$ cat config.mk
export PLATFORM = asap7
export DESIGN_NAME = mem_wb_stage
export DESIGN_NICKNAME = d
export VERILOG_FILES = /design/src/rtl/mem_wb_stage.sv
export SDC_FILE = /design/constraint.sdc
export NUM_CORES = 1
export LEC_CHECK = 0
export BUFFER_PORTS_ARGS = -buffer_cell BUFx2_ASAP7_75t_R
export CORE_MARGIN = 0.5
export CORE_UTILIZATION = 35
export CORNER = TC
export CTS_BUF_LIST = BUFx4_ASAP7_75t_R BUFx8_ASAP7_75t_R
export DETAILED_ROUTE_END_ITERATION = 12
export PLACE_DENSITY = 0.6
export SLEW_MARGIN = 0
export SYNTH_ARGS = -nofsm -noshare
export SYNTH_HDL_FRONTEND = slang
export SYNTH_SLANG_ARGS = --single-unit
$ cat constraint.sdc
# times in ps, capacitances in fF
create_clock -name clock -period 450 [get_ports clock]
set_input_delay 45 -clock clock [delete_from_list [all_inputs] [get_ports clock]]
set_output_delay 45 -clock clock [all_outputs]
set_load 2 [all_outputs]
$ cat src/rtl/mem_wb_stage.sv
// Memory and writeback back-end: X/M register driving the dmem port, M/W register
// driving the regfile write port, plus M-stage bypass information for hazard handling.
module mem_wb_stage (
  input  logic        clock,
  input  logic        reset,
  input  logic        stall,
  input  logic [4:0]  op_x,
  input  logic [4:0]  alu_op_x,
  input  logic [4:0]  rd_addr_x,
  input  logic [31:0] alu_out_x,
  input  logic        alu_ovf_x,
  input  logic [31:0] regB_x,
  input  logic [31:0] pc_x,
  input  logic [31:0] tgt_x,
  output logic [11:0] dmem_address,
  output logic [31:0] dmem_data_in,
  output logic        dmem_wren,
  input  logic [31:0] dmem_q,
  output logic        regfile_write_enable,
  output logic [4:0]  regfile_write_addr,
  output logic [31:0] rd_writedata,
  output logic        bypass_m_we,
  output logic [4:0]  bypass_m_addr,
  output logic [31:0] bypass_m_data,
  output logic        bypass_m_is_lw
);

  localparam logic [4:0] OP_R    = 5'b00000;
  localparam logic [4:0] OP_JAL  = 5'b00011;
  localparam logic [4:0] OP_ADDI = 5'b00101;
  localparam logic [4:0] OP_SW   = 5'b00111;
  localparam logic [4:0] OP_LW   = 5'b01000;
  localparam logic [4:0] OP_SETX = 5'b10101;
  localparam logic [4:0] ALU_ADD = 5'b00000;
  localparam logic [4:0] ALU_SUB = 5'b00001;
  localparam logic [4:0] REG_RSTATUS = 5'd30;
  localparam logic [4:0] REG_RA      = 5'd31;

  logic [31:0] xm_value_q, xm_value_d;
  logic [4:0]  xm_dest_q, xm_dest_d;
  logic        xm_we_q, xm_we_d;
  logic        xm_is_lw_q, xm_is_lw_d;
  logic        xm_is_sw_q, xm_is_sw_d;
  logic [31:0] xm_store_q, xm_store_d;
  logic        we_raw;

  logic [31:0] mw_value_q;
  logic [4:0]  mw_dest_q;
  logic        mw_we_q;
  logic        mw_is_lw_q;

  // Decode X-stage inputs into the X/M fields, including overflow/jal/setx rewriting.
  always_comb begin
    xm_value_d = 32'd0;
    xm_dest_d  = 5'd0;
    we_raw     = 1'b0;
    xm_is_lw_d = 1'b0;
    xm_is_sw_d = 1'b0;
    xm_store_d = 32'd0;
    case (op_x)
      OP_R: begin
        we_raw = 1'b1;
        if (alu_ovf_x && (alu_op_x == ALU_ADD)) begin
          xm_value_d = 32'd1;
          xm_dest_d  = REG_RSTATUS;
        end else if (alu_ovf_x && (alu_op_x == ALU_SUB)) begin
          xm_value_d = 32'd3;
          xm_dest_d  = REG_RSTATUS;
        end else begin
          xm_value_d = alu_out_x;
          xm_dest_d  = rd_addr_x;
        end
      end
      OP_ADDI: begin
        we_raw = 1'b1;
        if (alu_ovf_x) begin
          xm_value_d = 32'd2;
          xm_dest_d  = REG_RSTATUS;
        end else begin
          xm_value_d = alu_out_x;
          xm_dest_d  = rd_addr_x;
        end
      end
      OP_LW: begin
        we_raw     = 1'b1;
        xm_value_d = alu_out_x;
        xm_dest_d  = rd_addr_x;
        xm_is_lw_d = 1'b1;
      end
      OP_JAL: begin
        we_raw     = 1'b1;
        xm_value_d = pc_x;
        xm_dest_d  = REG_RA;
      end
      OP_SETX: begin
        we_raw     = 1'b1;
        xm_value_d = tgt_x;
        xm_dest_d  = REG_RSTATUS;
      end
      OP_SW: begin
        xm_value_d = alu_out_x;
        xm_is_sw_d = 1'b1;
        xm_store_d = regB_x;
      end
      default: begin
        we_raw = 1'b0;
      end
    endcase
    // r0 is hardwired; never request a write to it.
    xm_we_d = we_raw & (xm_dest_d != 5'd0);
  end

  // X/M register: holds on stall, cleared by reset.
  always_ff @(posedge clock) begin
    if (reset) begin
      xm_value_q <= 32'd0;
      xm_dest_q  <= 5'd0;
      xm_we_q    <= 1'b0;
      xm_is_lw_q <= 1'b0;
      xm_is_sw_q <= 1'b0;
      xm_store_q <= 32'd0;
    end else if (!stall) begin
      xm_value_q <= xm_value_d;
      xm_dest_q  <= xm_dest_d;
      xm_we_q    <= xm_we_d;
      xm_is_lw_q <= xm_is_lw_d;
      xm_is_sw_q <= xm_is_sw_d;
      xm_store_q <= xm_store_d;
    end else begin
      xm_value_q <= xm_value_q;
      xm_dest_q  <= xm_dest_q;
      xm_we_q    <= xm_we_q;
      xm_is_lw_q <= xm_is_lw_q;
      xm_is_sw_q <= xm_is_sw_q;
      xm_store_q <= xm_store_q;
    end
  end

  // M/W register: takes a bubble on stall so the held M instruction commits only once.
  always_ff @(posedge clock) begin
    if (reset || stall) begin
      mw_value_q <= 32'd0;
      mw_dest_q  <= 5'd0;
      mw_we_q    <= 1'b0;
      mw_is_lw_q <= 1'b0;
    end else begin
      mw_value_q <= xm_value_q;
      mw_dest_q  <= xm_dest_q;
      mw_we_q    <= xm_we_q;
      mw_is_lw_q <= xm_is_lw_q;
    end
  end

  assign dmem_address         = xm_value_q[11:0];
  assign dmem_data_in         = xm_store_q;
  assign dmem_wren            = xm_is_sw_q & ~stall;
  assign regfile_write_enable = mw_we_q;
  assign regfile_write_addr   = mw_dest_q;
  assign rd_writedata         = mw_is_lw_q ? dmem_q : mw_value_q;
  assign bypass_m_we          = xm_we_q;
  assign bypass_m_addr        = xm_dest_q;
  assign bypass_m_data        = xm_value_q;
  assign bypass_m_is_lw       = xm_is_lw_q;

endmodule

==> impl_metrics.yaml, run 1 <==
placed_design:
  place_ws_ps: 121
  gp_congestion: 0.567
  placed_area_um2: 101
  hpwlAfterDp_um: 1500
  port-buffer-count: 300
floorplanning:
  die_h_um: 16.0
  initial_core_util: 0.355
  placementRows: 55
  die_area_um2: 256
  die_w_um: 16.0
  io_pins: 301
  core_area_um2: 222
cells_and_area:
  fin_util: 0.465
  synthToLayoutAreaGrowth_pct: 30.8
  drive_above_1_share: 0.462
  antennaDiodeCount: 0
  num-fill-cells: 1196
  stdcell_area_um2: 103
  nets: 1083
worst_setup_path:
  cp_num_cells: 5
  path_cells: "INVx2 -> BUFx6f -> NAND2x1 -> OAI21x1 -> BUFx2"
  cp_slowest_cell: "DFFHQNx1"
  crit_path_start_kind: "flip-flop"
  crit_family: "buffers and inverters"
  r2r.worst_path.cells: 3
  crit_type: "flip-flop to output pin"
  cp_num_buf_inv: 3
  worstPathMaxFanout: 33
  end_kind: "output pin"
  critical_path_required_ps: 405
  cp_slowest_stage_delay_ps: 59
  worstPathArrival_ps: 297
yosys:
  postSynthCellCount: 632
  netlist_area_um2: 78.9
  yosys_register_bits: 111
  ys_seq_area_frac: 0.410
  ys_types: 30
  yosysWarnings: 1
  avgSynthCellArea_um2: 0.125
  syn-num-nets: 811
clocking:
  htreeDepth: 3
  post-cts-setup-buffers: 0
  numCtsBuffers: 9
  insertion_delay_ps: 68
  clock_sinks: 111
  root_buffer: "BUFx4"
  cts_tree: "done"
  clkTransAtPathRegs_ps: 35
  cts-resized-gates: 0
  clockBufferDepth: 2
timing:
  final.setup.tns_ps: 0
  timing.fmax_mhz: 2920
  hold_violations: 0
  finClkSkew_ps: 4.83
  period_minus_slack_ps: 342
  grt_setup_unrepaired: "false"
  slew_headroom: 0.299
  post-route-period-util: 0.760
  tightest_slew_ps: 224
  timing.final.ws_setup_ps: 108
  slew_violations: 0
  setup_viol: 0
power:
  peakVddDrop_mv: 1.68
  power_density_nw_per_um2: 5380
  p_leak_nw: 91.7
global_routing:
  grt_use_total: 0.0912
  grt_pass1_wl_um: 2990
  grt_overflow: 0
  grt_max_degree: 71
  grt_pass1_vias: 6138
drt:
  route.m3.wl_um: 784
  vias: 6381
  drt-m2-wl_um: 772
  postRouteWirelength_um: 1970
  drt_iter0_drc: 151
  wl_m4_um: 247
  avgRoutedWirePerCell_um: 1.93
  avgViaCountPerCell: 6.26
  ant_nets: 0
  first_pass_iters: 4
  drcViolationCount: 0
min_path:
  holdPathStages: 3
  hold_class: "input port to flip-flop"
run_status:
  status: "complete, no violations"
flow_run:
  max-cap-violations: 0
-- worst reg2reg max path, stage by stage (launching register included) --
cell      delay, ps
DFFHQNx1         61
INVx1            17
OA21x2           22
OA31x2           28
-- synthesized netlist by cell type --
cell / number / share of area
AND2x2: 37 / 0.041
AND3x1: 3 / 0.0033
AND4x2: 1 / 0.0015
AND5x1: 2 / 0.0030
AO21x1: 4 / 0.0044
AO221x1: 32 / 0.059
AO221x2: 2 / 0.0041
AO22x1: 32 / 0.053
AO31x2: 1 / 0.0030
AO32x1: 1 / 0.0015
AOI221x1: 4 / 0.010
BUFx2: 49 / 0.045
BUFx3: 3 / 0.0033
BUFx6f: 3 / 0.0055
DFFHQNx1: 111 / 0.41
INVx1: 119 / 0.066
NAND2x1: 65 / 0.072
NAND3x1: 1 / 0.0020
NOR2x1: 77 / 0.085
NOR3x1: 1 / 0.0020
OA211x2: 36 / 0.053
OA21x2: 2 / 0.0026
OA31x2: 1 / 0.0028
OAI21x1: 35 / 0.052
OR2x2: 2 / 0.0022
OR3x1: 2 / 0.0022
OR4x1: 1 / 0.0013
OR4x2: 3 / 0.0044
OR5x1: 1 / 0.0015
OR5x2: 1 / 0.0017
-- metal layers --
layer	part of all wire	GRT usage
M6	0	0
M4	0.13	0.0444
M5	0.082	0.0516
M2	0.39	0.205
M3	0.40	0.153
M7	0	0
-- per-stage QoR --
step / power, mW / hold WS [ps] / cells
floorplan: 0.373 / 43.1 / 632
global placement: 0.414 / 53.5 / 994
detailed placement: 0.414 / 54.1 / 994
CTS: 0.559 / 3.42 / 1014
global route: 0.572 / 0.0876 / 1019
finish: 0.555 / 6.07 / 1019
-- registers in the layout (all words and copies together), names as in the netlist --
name	flops
mw_is_lw_q	1
regfile_write_addr	5
bypass_m_addr	5
regfile_write_enable	1
bypass_m_we	1
bypass_m_is_lw	1
mw_value_q	32
xm_is_sw_q	1
bypass_m_data	32
dmem_data_in	32
-- placed cells by master (no fill, tap or decap), types with 4 or more instances in the layout --
cell,instances
BUFx4,9
DFFHQNx1,111
AO21x1,4
AO22x1,32
INVx1,117
AOI221x1,4
BUFx3,5
AND2x2,37
OA211x2,36
NOR2x1,77
OAI21x1,35
AO221x1,32
BUFx2,308
NAND2x1,65
-- path summary, 6_finish.rpt --
check	slack [ps]	to	startpoint
worst max-delay path	108	rd_writedata[9]	mw_is_lw_q$_SDFF_PP0_
worst min-delay path	6	dmem_data_in[7]$_SDFFE_PP0N_	regB_x[7]
worst max register to register	315	bypass_m_we$_SDFFE_PP0N_	bypass_m_we$_SDFFE_PP0N_
worst min register to register	53	mw_value_q[14]$_SDFF_PP0_	bypass_m_data[14]$_SDFFE_PP0N_
-- power breakdown --
part / switching (mW) / internal [mW]
logic: 0.0448 / 0.0495
clock network: 0.107 / 0.0458
registers: 0.00795 / 0.300
total: 0.160 / 0.395
-- area by class of cell --
type / count / area (µm²) / area share
Inverter: 119 / 5.23 / 0.0507
Tap cell: 110 / 3.21 / 0.0311
Clock inverter: 7 / 1.09 / 0.0106
Multi-Input combinational cell: 347 / 37.0 / 0.359
Sequential cell: 111 / 32.4 / 0.314
Clock buffer: 9 / 0.919 / 0.00890
Timing Repair Buffer: 316 / 23.3 / 0.226
-- repair_timing --
action | CTS | global route
hold buffers | 4 | 5
hold endpoints to repair | 4 | 5
endpoints found under the setup margin | 0 | 0
-- logic make-up after synthesis --
family          synth area share
flops                      0.410
compound gates             0.246
buf+inv                    0.120
simple gates               0.224
Power figures use the tool's default switching activity.
==> inputs of run 2 (changes only) <==
--- a/config.mk
+++ b/config.mk
@@ -11,7 +11,7 @@
 export CORNER = TC
 export CTS_BUF_LIST = BUFx4_ASAP7_75t_R BUFx8_ASAP7_75t_R
 export DETAILED_ROUTE_END_ITERATION = 12
-export PLACE_DENSITY = 0.6
+export PLACE_DENSITY = 0.62
 export SLEW_MARGIN = 0
 export SYNTH_ARGS = -nofsm -noshare
 export SYNTH_HDL_FRONTEND = slang
==> constraint.sdc (replaced) <==
# times in ps, capacitances in fF
create_clock -name clock -period 290 [get_ports clock]
set_input_delay 29 -clock clock [delete_from_list [all_inputs] [get_ports clock]]
set_output_delay 29 -clock clock [all_outputs]
set_load 2 [all_outputs]
==> run 2 against run 1 <==
Compared with the run above: combinational power rose by 65%; first-iteration DRC count fell by 21%; worst hold slack got worse by 0.36 ps; routed wire length fell by 0.87%; sequential cell count did not move; register-to-register slack got worse by 160 ps; final area rose by 2.8%; power rose by 56%; clock skew fell by 0.53 ps; global-route usage barely moved; sequential share of layout area fell by 0.84 points; non-clock buffer count rose by 37.
==> impl_metrics.yaml, run 2 (synthesis gave the netlist of run 1 again) <==
power:
  p_total_mw: 0.863
  power_density_nw_per_um2: 8140
  p_leak_nw: 96.2
  peakVddDrop_mv: 2.61
worst_setup_path:
  cp_num_cells: 5
  worstPathArrival_ps: 251
  cp_slowest_stage_delay_ps: 62
  end_kind: "output pin"
  crit_type: "flip-flop to output pin"
  crit_path_start_kind: "flip-flop"
  path_cells: "INVx3 -> BUFx6f -> NAND2x1 -> OAI21x1 -> BUFx2"
  critical_path_required_ps: 261
  worstPathMaxFanout: 19
  r2r.worst_path.cells: 3
  crit_family: "buffers and inverters"
  cp_slowest_cell: "DFFHQNx1"
  cp_num_buf_inv: 3
  startpoint: "mw_is_lw_q$_SDFF_PP0_"
  worstReg2RegStart: "bypass_m_we$_SDFFE_PP0N_"
flow_run:
  max-cap-violations: 0
timing:
  tightest_slew_ps: 130
  period_minus_slack_ps: 279
  final.setup.tns_ps: 0
  slew_violations: 0
  grt_setup_unrepaired: "true"
  hold_violations: 0
  post-route-period-util: 0.964
  slew_headroom: 0.595
  finClkSkew_ps: 4.30
  timing.fmax_mhz: 3580
  setup_viol: 0
  timing.final.ws_setup_ps: 10.5
clocking:
  numCtsBuffers: 9
  insertion_delay_ps: 66
  clkTransAtPathRegs_ps: 31
  htreeDepth: 3
  root_buffer: "BUFx4"
  clockBufferDepth: 2
  cts_tree: "done"
  clock_sinks: 111
  post-cts-setup-buffers: 0
run_status:
  status: "complete, no violations"
drt:
  avgViaCountPerCell: 6.26
  route.m3.wl_um: 797
  dr.max_layer_used: "M5"
  ant_nets: 0
  drcViolationCount: 0
  postRouteWirelength_um: 1950
  wl_m4_um: 254
  vias: 6603
  drt-m2-wl_um: 798
  first_pass_iters: 4
  drt_iter0_drc: 120
  avgRoutedWirePerCell_um: 1.85
placed_design:
  placed_area_um2: 101
  gp_congestion: 0.559
  place_ws_ps: 25.2
  hpwlAfterDp_um: 1500
  port-buffer-count: 300
cells_and_area:
  stdcell_area_um2: 106
  multi_input_area_um2: 37.0
  drive_above_1_share: 0.483
  num-fill-cells: 1164
  antennaDiodeCount: 0
  layout_commonest_cell: "BUFx2"
  final_cell_mix: "339 x BUFx2, 117 x INVx1, 111 x DFFHQNx1"
  synthToLayoutAreaGrowth_pct: 34.4
  final-seq-area_um2: 32.4
  fin_util: 0.477
  nets: 1120
min_path:
  min_from: "alu_out_x[0]"
  holdPathStages: 4
  hold_class: "input port to flip-flop"
floorplanning:
  initial_core_util: 0.355
  io_pins: 301
  die_h_um: 16.0
  die_area_um2: 256
  die_w_um: 16.0
  core_area_um2: 222
  placementRows: 55
global_routing:
  grt_max_degree: 54
  grt_overflow: 0
  grt_pass1_wl_um: 3050
  grt_pass1_vias: 6171
  grt_use_total: 0.0912
## run 2: changes by cell type in the layout (fill, tap and decap cells not counted)
cell / before / now
BUFx12f: 0 / 1
BUFx2: 308 / 339
BUFx3: 5 / 4
BUFx4: 9 / 11
BUFx6f: 3 / 9
BUFx8: 0 / 1
CKINVDCx5p33: 1 / 0
CKINVDCx6p67: 1 / 0
INVx2: 2 / 1
INVx3: 2 / 3
INVx4: 2 / 1
INVx5: 1 / 0
## run 2: area by class of cell
| type | count | area share |
|---|---|---|
| inverter | 119 | 0.0495 |
| clock inverter | 3 | 0.00220 |
| timing repair buffer | 353 | 0.251 |
| multi-input combinational | 347 | 0.349 |
| clock buffer | 12 | 0.0122 |
| tap | 110 | 0.0302 |
| sequential | 111 | 0.305 |
## run 2: routing by layer
| metal | vias up | GRT usage |
|---|---|---|
| M1 | 2669 | - |
| M6 | 0 | 0 |
| M2 | 3303 | 0.221 |
| M3 | 477 | 0.156 |
| M5 | 0 | 0.0301 |
| M4 | 154 | 0.0453 |
| M7 | - | 0 |
## run 2: per-stage QoR
stage	hold slack, ps	std cells
floorplan	27.1	632
global placement	54.0	1000
detailed placement	54.1	1000
CTS	0.640	1052
global route	1.61	1055
finish	5.70	1055
## run 2: worst register-to-register path, stage by stage (launching register included)
cell	delay, ps
DFFHQNx1	60
INVx1	17
OA21x2	23
OA31x2	27
## run 2: repair_timing
item | CTS | global route
hold endpoints to repair | 36 | 3
endpoints found under the setup margin | 8 | 27
hold buffers | 37 | 3
resized for setup | 3 | 2
## run 2: power by group
| part | switching (mW) | leakage, nW | internal [mW] | total [mW] |
|---|---|---|---|---|
| registers | 0.0123 | 24.6 | 0.465 | 0.478 |
| logic | 0.0720 | 69.8 | 0.0836 | 0.156 |
| clock network | 0.145 | 1.81 | 0.0847 | 0.230 |
| total | 0.229 | 96.2 | 0.634 | 0.863 |
## run 2: worst paths after layout
path | end | slack [ps]
setup / recovery | rd_writedata[16] | 11
hold / removal | bypass_m_data[0]$_SDFFE_PP0N_ | 6
setup reg to reg | bypass_m_we$_SDFFE_PP0N_ | 155
hold reg to reg | regfile_write_enable$_SDFF_PP0_ | 51
